==> config.mk <==
export PLATFORM = asap7
export DESIGN_NAME = cathero_motion_ctrl
export DESIGN_NICKNAME = d
export VERILOG_FILES = /design/src/rtl/cathero_motion_ctrl_pkg.sv /design/src/rtl/cathero_motion_ctrl_edge_pulse.sv /design/src/rtl/cathero_motion_ctrl.sv
export SDC_FILE = /design/constraint.sdc
export NUM_CORES = 1
export LEC_CHECK = 0
export BUFFER_PORTS_ARGS = -buffer_cell BUFx2_ASAP7_75t_R
export CORE_AREA = 2 2 11 11.2
export CORNER = TC
export CTS_BUF_LIST = BUFx4_ASAP7_75t_R
export CTS_CLUSTER_DIAMETER = 40
export DETAILED_ROUTE_END_ITERATION = 6
export DIE_AREA = 0 0 13 13.2
export PLACE_DENSITY = 0.64
export SETUP_SLACK_MARGIN = 20.0
export SLEW_MARGIN = 20
export SYNTH_ARGS = -nofsm -noshare
export SYNTH_HDL_FRONTEND = slang
export SYNTH_SLANG_ARGS = --single-unit
export TNS_END_PERCENT = 10
==> constraint.sdc <==
# times in ps, capacitances in fF
create_clock -name clock -period 1250 [get_ports clock]
set_clock_uncertainty 15 [all_clocks]
set_input_delay 0 -clock clock [delete_from_list [all_inputs] [get_ports clock]]
set_output_delay 0 -clock clock [all_outputs]
set_load 0.5 [all_outputs]
==> src/rtl/cathero_motion_ctrl_pkg.sv <==
// Shared types and display/sprite constants for the cat hero motion controller.
package cathero_motion_ctrl_pkg;

  // 96x64 OLED
  localparam int unsigned SCREEN_W = 96;
  localparam int unsigned SCREEN_H = 64;

  // Cat hero sprite footprint (columns 0..16, rows 0..13)
  localparam int unsigned SPRITE_W = 17;
  localparam int unsigned SPRITE_H = 14;

  localparam int unsigned POS_W = 8;
  localparam int unsigned VEL_W = 4;

  typedef enum logic [1:0] {
    GROUND = 2'd0,
    RISE   = 2'd1,
    FALL   = 2'd2
  } motion_state_e;

endpackage

==> src/rtl/cathero_motion_ctrl_edge_pulse.sv <==
// Rising-edge detector: compares the input level with a registered copy.
// Ports: clk, rst_n (async active-low), sig (level in), rise_c (1 while sig=1 and last sampled sig=0).
module cathero_motion_ctrl_edge_pulse (
  input  logic clk,
  input  logic rst_n,
  input  logic sig,
  output logic rise_c
);

  logic sig_q;
  logic sig_d;

  always_comb begin
    sig_d = sig;
  end

  always_ff @(posedge clk or negedge rst_n) begin
    if (!rst_n) begin
      sig_q <= 1'b0;
    end else begin
      sig_q <= sig_d;
    end
  end

  assign rise_c = sig & ~sig_q;

endmodule

==> src/rtl/cathero_motion_ctrl.sv <==
// Per-frame position controller for the cat hero sprite: horizontal walking with
// edge clamping and a GROUND/RISE/FALL jump-and-gravity state machine.
// Ports:
//   clock, rst_n         - clock, async active-low reset
//   frame_tick           - one-cycle pulse per display frame; all motion steps on it
//   btn_left/right/jump  - debounced button levels
//   x_start, y_start     - sprite top-left corner for the renderer
//   facing_left          - direction of the last requested horizontal move
//   airborne             - state is RISE or FALL
//   land_pulse           - one-cycle pulse after the landing frame
module cathero_motion_ctrl
  import cathero_motion_ctrl_pkg::*;
#(
  parameter int unsigned GROUND_Y = SCREEN_H - SPRITE_H,
  parameter int unsigned X_INIT   = 0,
  parameter int unsigned STEP_X   = 1,
  parameter int unsigned JUMP_V   = 6,
  parameter int unsigned V_MAX    = 7
) (
  input  logic             clock,
  input  logic             rst_n,
  input  logic             frame_tick,
  input  logic             btn_left,
  input  logic             btn_right,
  input  logic             btn_jump,
  output logic [POS_W-1:0] x_start,
  output logic [POS_W-1:0] y_start,
  output logic             facing_left,
  output logic             airborne,
  output logic             land_pulse
);

  localparam int unsigned X_MAX = SCREEN_W - SPRITE_W;

  motion_state_e    state_q, state_d;
  logic [POS_W-1:0] x_q, x_d;
  logic [POS_W-1:0] y_q, y_d;
  logic [VEL_W-1:0] vel_q, vel_d;
  logic             jump_req_q, jump_req_d;
  logic             facing_q, facing_d;
  logic             airborne_q, airborne_d;
  logic             land_q, land_d;

  logic             jump_rise_c;
  logic             move_c;
  logic [POS_W:0]   x_sum_c;
  logic [POS_W:0]   y_sub_c;
  logic [POS_W:0]   y_add_c;
  logic [POS_W-1:0] y_rise_c;
  logic [POS_W-1:0] y_fall_c;
  logic [VEL_W-1:0] vel_dec_c;
  logic [VEL_W-1:0] vel_inc_c;
  logic             landing_c;

  cathero_motion_ctrl_edge_pulse u_jump_edge (
    .clk    (clock),
    .rst_n  (rst_n),
    .sig    (btn_jump),
    .rise_c (jump_rise_c)
  );

  // Vertical arithmetic in 9 bits so the upward subtraction cannot wrap.
  always_comb begin
    vel_dec_c = vel_q - VEL_W'(1);
    vel_inc_c = (vel_q >= VEL_W'(V_MAX)) ? VEL_W'(V_MAX) : vel_q + VEL_W'(1);
    y_sub_c   = {1'b0, y_q} - (POS_W+1)'(vel_q);
    y_rise_c  = y_sub_c[POS_W] ? '0 : y_sub_c[POS_W-1:0];
    y_add_c   = {1'b0, y_q} + (POS_W+1)'(vel_inc_c);
    landing_c = (y_add_c >= (POS_W+1)'(GROUND_Y));
    y_fall_c  = landing_c ? POS_W'(GROUND_Y) : y_add_c[POS_W-1:0];
    move_c    = btn_left ^ btn_right;
    x_sum_c   = {1'b0, x_q} + (POS_W+1)'(STEP_X);
  end

  // State register
  always_ff @(posedge clock or negedge rst_n) begin
    if (!rst_n) begin
      state_q <= GROUND;
    end else begin
      state_q <= state_d;
    end
  end

  // Next-state logic, evaluated only on frame ticks
  always_comb begin
    state_d = state_q;
    if (frame_tick) begin
      unique case (state_q)
        GROUND:  if (jump_req_q) state_d = RISE;
        RISE:    if (vel_dec_c == '0) state_d = FALL;
        FALL:    if (landing_c) state_d = GROUND;
        default: state_d = GROUND;
      endcase
    end
  end

  // Datapath and output next values
  always_comb begin
    x_d        = x_q;
    y_d        = y_q;
    vel_d      = vel_q;
    facing_d   = facing_q;
    airborne_d = airborne_q;
    land_d     = 1'b0;
    jump_req_d = jump_req_q | jump_rise_c;

    if (frame_tick) begin
      if (move_c) begin
        facing_d = btn_left;
        if (btn_left) begin
          x_d = (x_q < POS_W'(STEP_X)) ? '0 : x_q - POS_W'(STEP_X);
        end else begin
          x_d = (x_sum_c > (POS_W+1)'(X_MAX)) ? POS_W'(X_MAX) : x_sum_c[POS_W-1:0];
        end
      end

      unique case (state_q)
        GROUND: begin
          if (jump_req_q) vel_d = VEL_W'(JUMP_V);
          // A request is consumed here; an edge on this same cycle survives to the next tick.
          jump_req_d = jump_rise_c;
        end
        RISE: begin
          y_d        = y_rise_c;
          vel_d      = vel_dec_c;
          jump_req_d = 1'b0;
        end
        FALL: begin
          y_d        = y_fall_c;
          vel_d      = landing_c ? '0 : vel_inc_c;
          land_d     = landing_c;
          jump_req_d = 1'b0;
        end
        default: begin
          jump_req_d = 1'b0;
        end
      endcase

      airborne_d = (state_d != GROUND);
    end
  end

  always_ff @(posedge clock or negedge rst_n) begin
    if (!rst_n) begin
      x_q        <= POS_W'(X_INIT);
      y_q        <= POS_W'(GROUND_Y);
      vel_q      <= '0;
      jump_req_q <= 1'b0;
      facing_q   <= 1'b0;
      airborne_q <= 1'b0;
      land_q     <= 1'b0;
    end else begin
      x_q        <= x_d;
      y_q        <= y_d;
      vel_q      <= vel_d;
      jump_req_q <= jump_req_d;
      facing_q   <= facing_d;
      airborne_q <= airborne_d;
      land_q     <= land_d;
    end
  end

  assign x_start     = x_q;
  assign y_start     = y_q;
  assign facing_left = facing_q;
  assign airborne    = airborne_q;
  assign land_pulse  = land_q;

endmodule

==> flow_metrics.tcl, run 1 <==
set metrics [dict create \
    postPlaceCellArea_um2 34.8 \
    slowest_delay_ps 82 \
    die_w_um 13 \
    nets 315 \
    grt_overflow 0 \
    r2r-end "state_q[1]" \
    synth_cell_types 32 \
    cts_tree "built" \
    finalCritPeriodShare 0.379 \
    min_period_ps 473 \
    grt_pass1_vias 2161 \
    row_count 33 \
    ys_top_cells_by_area "DFFASRHQNx1 (33%), AO21x1 (5.7%), INVx1 (5.7%)" \
    cts_max_level 1 \
    synth_ff_type "DFFASRHQNx1" \
    seq_area_frac_synth 0.331 \
    status "finished clean" \
    gp_congestion 0.601 \
    reg2regPathDepth 9 \
    slew_violations 0 \
    rrSetupSlack_ps 777 \
    core_region_area_um2 79.4 \
    design_area_um2 36.5 \
    startpoint_type "flip-flop" \
    ys_warn_count 1 \
    synth_top_area_frac 0.331 \
    yosys_register_bits 27 \
    hold_path_class "in2async" \
    critPathArrivalTime_ps 502 \
    cts_buffers 3 \
    crit-reg2reg-launch "vel_q[0]" \
    syn_area_per_cell_um2 0.127 \
    place_inst 347 \
    drc 0 \
    power.leakage_nw 24.6 \
    diodes 0 \
    multiInputGateArea_um2 17.9 \
    instances_no_fill 369 \
    fill_cells 429 \
    drt_iter0_drc 93 \
    cp_max_fo 8 \
    io_buffers 24 \
    synth_top_cells_by_count "INVx1 (40), DFFASRHQNx1 (27), AO21x1 (20)" \
    clock_latency_ps 57 \
    area.sequential_um2 10.2 \
    final-setup-viol-count 0 \
    crit_type "reg2reg" \
    max_freq_mhz 2110 \
    wl_per_cell_um 1.80 \
    fin_tns_setup_ps 0 \
    ios 25 \
    dpl.hpwl_um 487 \
    postCtsResizedCells 0 \
    via_count 2475 \
    clock_path_buffers 2 \
    path_buf_inv 1 \
    worst_setup_path_end_kind "flip-flop" \
    clk_pin_slew_ps 32 \
    netlist_area_um2 30.9 \
    path_cells "INVx1 -> OA211x2 -> OR2x2 -> FAx1 -> FAx1 -> AND3x1 -> OR5x1 -> AND3x2 -> AO221x1" \
    hold_buffers 18 \
    slew_headroom 0.587 \
    peakVddDrop_uv 1100 \
    power-per-cell-area_nw_per_um2 5310 \
    required_ps 1279 \
    syn_inst 243 \
    root_buffer "BUFx4" \
    die_h_um 13.2 \
    yosysTopAreaCell "DFFASRHQNx1" \
    path_depth 9 \
    start_util 0.389 \
    max_cap_viol_count 0 \
    grt_usage 0.0469 \
    die-area_um2 172 \
    postCtsSetupBuffers 0 \
    slowest_stage "DFFASRHQNx1" \
    layout-drive-gt1-share 0.297 \
    tightest_slew_ps 132 \
    syn2layout_area_growth_pct 18.3 \
    finalHoldViolCount 0 \
    grt_pass1_wl_um 1080 \
    cp_common_cell "FAx1" \
    crit_family "simple AND/OR/NAND/NOR gates" \
    yosysMostFrequentCell "INVx1" \
    firstDrtPassIters 4 \
    ant_nets 0 \
    viasPerCell 6.71 \
    wirelength_um 663 \
    ys_async_sr_fraction 1.00 \
    grt_start_max_net_pins 28 \
    rsz0062_at_grt "no" \
    cts.sinks 27 \
]
## layout make-up
cell class / instances / share of cell area
tie: 27 / 0.0323
tap: 66 / 0.0527
clock buffer: 3 / 0.00838
clock inverter: 1 / 0.00319
multi-input combinational: 163 / 0.491
sequential: 27 / 0.280
inverter: 40 / 0.0479
timing repair buffer: 42 / 0.0838
## worst min-delay path, stage by stage
cell,delay (ps)
BUFx2,13
BUFx2,15
BUFx2,16
BUFx2,16
BUFx2,54
## cells in the final DEF (no fill, tap or decap)
| cell type | instances |
|---|---|
| OA22x2 | 3 |
| AO221x1 | 7 |
| AND3x2 | 1 |
| AOI211x1 | 2 |
| XNOR2x2 | 7 |
| AOI21x1 | 8 |
| AND4x1 | 7 |
| NAND2x1 | 14 |
| NOR3x1 | 1 |
| OR5x1 | 1 |
| AO211x2 | 1 |
| AO32x1 | 4 |
| NOR2x1 | 5 |
| OR2x2 | 3 |
| OA21x2 | 7 |
| AND3x1 | 19 |
| OA211x2 | 7 |
| INVx6 | 1 |
| AO22x1 | 2 |
| AND5x1 | 3 |
| BUFx4 | 3 |
| OAI21x1 | 5 |
| FAx1 | 5 |
| TIEHIx1 | 27 |
| AND2x2 | 12 |
| XOR2x2 | 3 |
| DFFASRHQNx1 | 27 |
| OR3x1 | 9 |
| INVx1 | 40 |
| AO21x1 | 20 |
| BUFx2 | 42 |
| OR4x1 | 3 |
| AOI22x1 | 4 |
## metrics by stage
step	setup slack, ps	util	hold slack, ps	power (mW)
after floorplan	809	-	-41.7	0.163
after detailed placement	781	0.438	-8.11	0.180
after global routing	757	0.460	4.17	0.204
final	777	0.460	1.40	0.194
after CTS	780	0.460	1.87	0.195
after global placement	790	0.438	-8.37	0.179
## cell families after synthesis
| kind of cell | after synthesis | synth area share |
|---|---|---|
| AND/OR/NAND/NOR | 78 | 0.232 |
| AO/OA/AOI/OAI | 70 | 0.264 |
| buffers and inverters | 52 | 0.0859 |
| flip-flops | 27 | 0.331 |
| XOR/XNOR | 10 | 0.0519 |
| adder cells (fa/ha/maj) | 5 | 0.0331 |
| other | 1 | 0.00142 |
## worst max path at each step
stage | start | end | slack [ps]
CTS | vel_q[0] | state_q[1] | 780
global placement | vel_q[0] | state_q[1] | 790
detailed placement | vel_q[0] | state_q[1] | 781
finish | vel_q[0] | state_q[1] | 777
floorplan | vel_q[0] | state_q[1] | 809
global route | vel_q[0] | state_q[1] | 757
## per-layer routing
metal	track usage	wire length, µm	vias to the layer above	share of wire
M6	0	0	0	0
M5	0.0107	19	0	0.029
M2	0.111	250	1385	0.38
M4	0.00821	49	25	0.074
M1	-	-	931	-
M3	0.0967	344	134	0.52
M7	0	0	-	0
## sequential cells by signal, indices dropped and copies added (netlist names)
register,flops
y_start,8
u_jump_edge.sig_q,1
x_start,8
state_q,2
facing_left,1
land_pulse,1
airborne,1
jump_req_q,1
vel_q,4
## where the power goes
part / total (mW) / switching [mW] / internal, mW
Clock: 0.0140 / 0.00896 / 0.00500
Sequential: 0.0542 / 0.0181 / 0.0361
Combinational: 0.126 / 0.0617 / 0.0640
Total: 0.194 / 0.0888 / 0.105
(Power assumes the default switching activity.)
==> run 2: changes to the inputs <==
Clock period 1250 ps to 440 ps, I/O delays scaled along.
==> run 2 against run 1 <==
Critical path depth unchanged. Power increased to 2.9 times the previous value. Clock power grew to 2.8 times the previous value. Worst hold slack better by 0.88 ps. Sequential share of layout area shrank 0.55 points. Via count shrank 1.8%. Count of clock-buffer cells in the layout did not move. Critical path type unchanged. Cell area rose by 2.0%.
==> flow_metrics.tcl, run 2 (synthesis gave the netlist of run 1 again) <==
set metrics [dict create \
    ios 25 \
    min_period_ps 422 \
    wl_per_cell_um 1.71 \
    io_buffers 24 \
    via_count 2430 \
    row_count 33 \
    die_w_um 13 \
    die-area_um2 172 \
    cp_max_fo 8 \
    syn2layout_area_growth_pct 20.6 \
    layout-drive-gt1-share 0.316 \
    reg2regPathDepth 9 \
    nets 322 \
    final-setup-viol-count 0 \
    postCtsResizedCells 0 \
    status "finished clean" \
    cts_max_level 1 \
    firstDrtPassIters 3 \
    slew_violations 0 \
    cts.sinks 27 \
    route.m3.wl_um 335 \
    finalCritPeriodShare 0.959 \
    clock_latency_ps 57 \
    max_cap_viol_count 0 \
    gp_congestion 0.582 \
    root_buffer "BUFx4" \
    design_area_um2 37.3 \
    hold_depth 5 \
    ant_nets 0 \
    cts_buffers 3 \
    diodes 0 \
    drt_iter0_drc 80 \
    wirelength_um 642 \
    clk_pin_slew_ps 33 \
    finalHoldViolCount 0 \
    crit_type "reg2reg" \
    cts_tree "built" \
    routed.top_layer "M5" \
    power-per-cell-area_nw_per_um2 15300 \
    peakVddDrop_uv 3290 \
    worst_setup_path_end_kind "flip-flop" \
    die_h_um 13.2 \
    core_region_area_um2 79.4 \
    hold_path_class "in2reg" \
    grt_overflow 0 \
    dpl.hpwl_um 488 \
    layout_commonest_cell "BUFx2" \
    rsz0062_at_grt "yes" \
    required_ps 463 \
    p_total_uw 571 \
    grt_start_max_net_pins 28 \
    tightest_slew_ps 126 \
    viasPerCell 6.46 \
    fin_ws_ps 17.9 \
    start_util 0.389 \
    fin_tns_setup_ps 0 \
    grt_pass1_vias 2159 \
    grt_usage 0.0457 \
    drc 0 \
    power.leakage_nw 25.5 \
    startpoint_type "flip-flop" \
    grt_pass1_wl_um 1050 \
    wl_m4_um 30 \
    wl_m2_um 266 \
    critPathArrivalTime_ps 445 \
    mostFrequentLayoutCells "BUFx2 (42), INVx1 (39), DFFASRHQNx1 (27), TIEHIx1 (27), AO21x1 (20)" \
    dp_slack_ps 18.8 \
    max_freq_mhz 2370 \
    postPlaceCellArea_um2 35.5 \
    clock_path_buffers 2 \
    slew_headroom 0.606 \
]
run 2: final cells by class:
type	count	area [µm²]
inverters	40	1.76
clock buffers	3	0.306
multi-input cells	163	18.1
fillers	448	42.1
flip-flops and latches	27	10.2
repair buffers	49	3.67
clock inverters	1	0.117
tie cells	27	1.18
well taps	66	1.92
run 2: power by group:
part / internal, mW / switching [mW] / leakage [nW]
registers: 0.102 / 0.0436 / 4.62
logic: 0.198 / 0.188 / 20.4
clock network: 0.0142 / 0.0250 / 0.512
total: 0.314 / 0.257 / 25.5
run 2: layer usage:
metal,vias to the layer above,global-route usage
M1,945,-
M2,1364,0.112
M3,100,0.0923
M4,21,0.00751
M5,0,0.00884
M6,0,0
M7,-,0
run 2: timing repair:
action	in CTS	in global routing
hold endpoints to repair	45	0
hold buffers	18	0
setup endpoints to repair	0	9
setup buffers	0	0
run 2: worst paths after layout:
check                           start    endpoint  slack, ps
setup / recovery             vel_q[0]  y_start[1]         18
hold / removal               btn_left  x_start[0]          2
setup reg to reg             vel_q[0]  y_start[1]         18
hold reg to reg            y_start[7]  y_start[7]         49
max in group asynchronous       rst_n  y_start[1]        342
min in group asynchronous       rst_n  y_start[3]          4
run 2: worst max-delay path, stage by stage, from the launching register on:
cell         delay [ps]
DFFASRHQNx1          67
INVx2                15
OA211x2              42
OR2x2                30
FAx1                 39
FAx1                 66
AND3x1               27
OR5x1                48
AND3x4               36
AOI211x1             16
run 2: through the flow:
| step | hold WS (ps) | cells | util |
|---|---|---|---|
| 2_1_floorplan | -41.7 | 269 | - |
| 3_3_place_gp | -8.38 | 354 | 0.447 |
| 3_5_place_dp | -7.95 | 354 | 0.447 |
| 4_1_cts | 2.38 | 376 | 0.469 |
| 5_1_grt | 4.28 | 376 | 0.469 |
| 6_report | 2.28 | 376 | 0.469 |
==> run 3: changes to the inputs <==
Settings changed: SYNTH_HIERARCHICAL set to 1, SYNTH_MINIMUM_KEEP_SIZE set to 0.
==> run 3 against run 2 <==
Critical endpoint is now state_q[1]. Via count grew 2.3%. Critical path depth is the same. Clock power is essentially flat. Count of clock-buffer cells in the layout is the same. Largest power group unchanged. Die area is the same.
==> flow_metrics.tcl, run 3 <==
set metrics [dict create \
    status "finished clean" \
    power_frac_clock 0.076 \
    path_cells "INVx2 -> OA211x2 -> OR2x2 -> FAx1 -> FAx1 -> AND3x1 -> OR5x1 -> AND3x4 -> AO221x1" \
    wl_per_cell_um 1.76 \
    crit_type "reg2reg" \
    nets 323 \
    critPathArrivalTime_ps 464 \
    layout_commonest_cell "BUFx2" \
    cts_max_level 1 \
    core_region_area_um2 79.4 \
    ys_top_cells_by_area "DFFASRHQNx1 (33%), AND3x1 (6.3%), AO21x1 (6.0%)" \
    cts.sinks 27 \
    wl_m4_um 47 \
    min_from "btn_left" \
    hold_path_class "in2reg" \
    grt_overflow 0 \
    route.m3.wl_um 326 \
    ys_warn_count 33 \
    p_int_uw 285 \
    ant_nets 0 \
    clock_path_buffers 2 \
    via_count 2487 \
    startpoint_type "flip-flop" \
    tightest_slew_ps 131 \
    clk_pin_slew_ps 33 \
    grt_pass1_wl_um 1090 \
    drt_iter0_drc 76 \
    rrSetupSlack_ps 17 \
    die-area_um2 172 \
    clock_latency_ps 58 \
    worst_setup_path_end_kind "flip-flop" \
    grt_usage 0.0469 \
    viasPerCell 6.60 \
    ys_async_sr_fraction 1.00 \
    design_area_um2 37.3 \
    r2r-end "state_q[1]" \
    die_w_um 13 \
    fin_tns_setup_ps 0 \
    slew_violations 0 \
    diodes 0 \
    grt_start_max_net_pins 28 \
    seq_area_frac_synth 0.333 \
    die_h_um 13.2 \
    wirelength_um 664 \
    required_ps 480 \
    synth_cell_types 34 \
    synth_ff_type "DFFASRHQNx1" \
    finalCritPeriodShare 0.962 \
    grt_pass1_vias 2245 \
    start_util 0.387 \
    slowest_stage "FAx1" \
    mostFrequentLayoutCells "BUFx2 (42), INVx1 (37), DFFASRHQNx1 (27), TIEHIx1 (27), AND3x1 (22)" \
    p_sw_frac 0.445 \
    cp_common_cell "FAx1" \
    finalHoldViolCount 0 \
    max_cap_viol_count 0 \
    synth_top_area_frac 0.333 \
    peakVddDrop_uv 2790 \
    row_count 33 \
    layout-drive-gt1-share 0.312 \
    power-per-cell-area_nw_per_um2 13800 \
    cts_tree "built" \
    io_buffers 24 \
    comb_power_share 0.641 \
    dpl.hpwl_um 485 \
    yosysTopAreaCell "DFFASRHQNx1" \
    reg2regPathDepth 9 \
    min_period_ps 423 \
    syn_inst 242 \
    slew_headroom 0.590 \
    netlist_area_um2 30.7 \
    crit-reg2reg-launch "vel_q[0]" \
    syn2layout_area_growth_pct 21.4 \
    final-setup-viol-count 0 \
    holdPathEnd "x_start[2]" \
    gp_congestion 0.576 \
    cts_buffers 3 \
    root_buffer "BUFx4" \
    drc 0 \
    firstDrtPassIters 4 \
    rsz0062_at_grt "yes" \
    postPlaceCellArea_um2 35.2 \
    ios 25 \
    wl_m2_um 274 \
    power.switching_uw 228 \
    hold_depth 4 \
    yosysMostFrequentCell "INVx1" \
    cp_max_fo 7 \
    slowest_delay_ps 69 \
    syn_area_per_cell_um2 0.127 \
    synth_top_cells_by_count "INVx1 (38), DFFASRHQNx1 (27), AND3x1 (22)" \
    power.leakage_nw 25.2 \
    p_seq_frac 0.284 \
    yosys_register_bits 27 \
    max_freq_mhz 2360 \
]
run 3: cell count changes after synthesis, sizes merged, moves of 3 or more:
cell	before	now
AND3	20	23
AND4	7	4
OR3	9	6
NAND2	14	17
OAI21	5	8
AO32	4	7
run 3: final cells by class:
type	count	area (µm²)
tap	66	1.92
multi-input combinational	164	18.0
inverter	38	1.68
fill	457	42.1
timing repair buffer	51	3.85
clock inverter	1	0.0875
sequential	27	10.2
clock buffer	3	0.306
tie	27	1.18
run 3: worst max-delay path by stage:
stage                         from    endpoint  slack (ps)  cells after the start
final                     vel_q[0]  state_q[1]          17                      9
after global routing      vel_q[0]  land_pulse           5                      9
after CTS                 vel_q[0]  state_q[1]          20                     10
after detailed placement  vel_q[0]  state_q[1]           9                      9
after global placement    vel_q[0]  land_pulse          17                     10
after floorplan           vel_q[0]  land_pulse           6                     10
run 3: logic make-up (layout without fill, tap and decap cells):
logic type	Yosys count	in the layout	share of synthesized area
simple gates	80	80	0.243
compound gates	71	71	0.265
buf+inv	49	93	0.0807
flops	27	27	0.333
xor+xnor	8	8	0.0418
fa+ha+maj	5	5	0.0332
other cells	2	27	0.00285
run 3: power by group through the flow:
stage	Clock [mW]	Combinational (mW)	Sequential, mW
floorplan	0	0.274	0.131
global placement	0	0.309	0.148
detailed placement	0	0.309	0.148
CTS	0.0394	0.329	0.145
global route	0.0419	0.347	0.149
finish	0.0390	0.329	0.146
run 3: through the flow:
stage	std cells	worst slack (ps)	hold slack [ps]	power, mW	utilization
finish	377	16.8	2.84	0.513	0.469
global route	377	5.18	1.67	0.538	0.469
CTS	377	19.7	1.13	0.514	0.469
detailed placement	351	8.66	-7.55	0.457	0.444
global placement	351	17.3	-7.67	0.457	0.444
floorplan	267	5.66	-41.7	0.404	-
run 3: metal layers:
metal | share of wire | vias to the layer above | track usage
M7 | 0 | - | 0
M6 | 0 | 0 | 0
M5 | 0.024 | 0 | 0.0130
M4 | 0.071 | 17 | 0.00774
M3 | 0.49 | 131 | 0.0916
M2 | 0.41 | 1393 | 0.115
M1 | - | 946 | -
run 3: what timing repair did:
action,4_1_cts,5_1_grt
hold buffers,18,0
setup buffers,4,0
endpoints found under the hold margin,42,0
pin swaps,2,1
setup endpoints to repair,9,10
resized for setup,0,0
run 3: worst max-delay path: cells and delay by family, from the launching register on:
family | cells | cell delay [ps]
AOI/OAI and AO/OA | 2 | 73
adders and majority gates | 2 | 105
buffers and inverters | 1 | 15
DFF | 1 | 68
and+or+nand+nor | 4 | 143
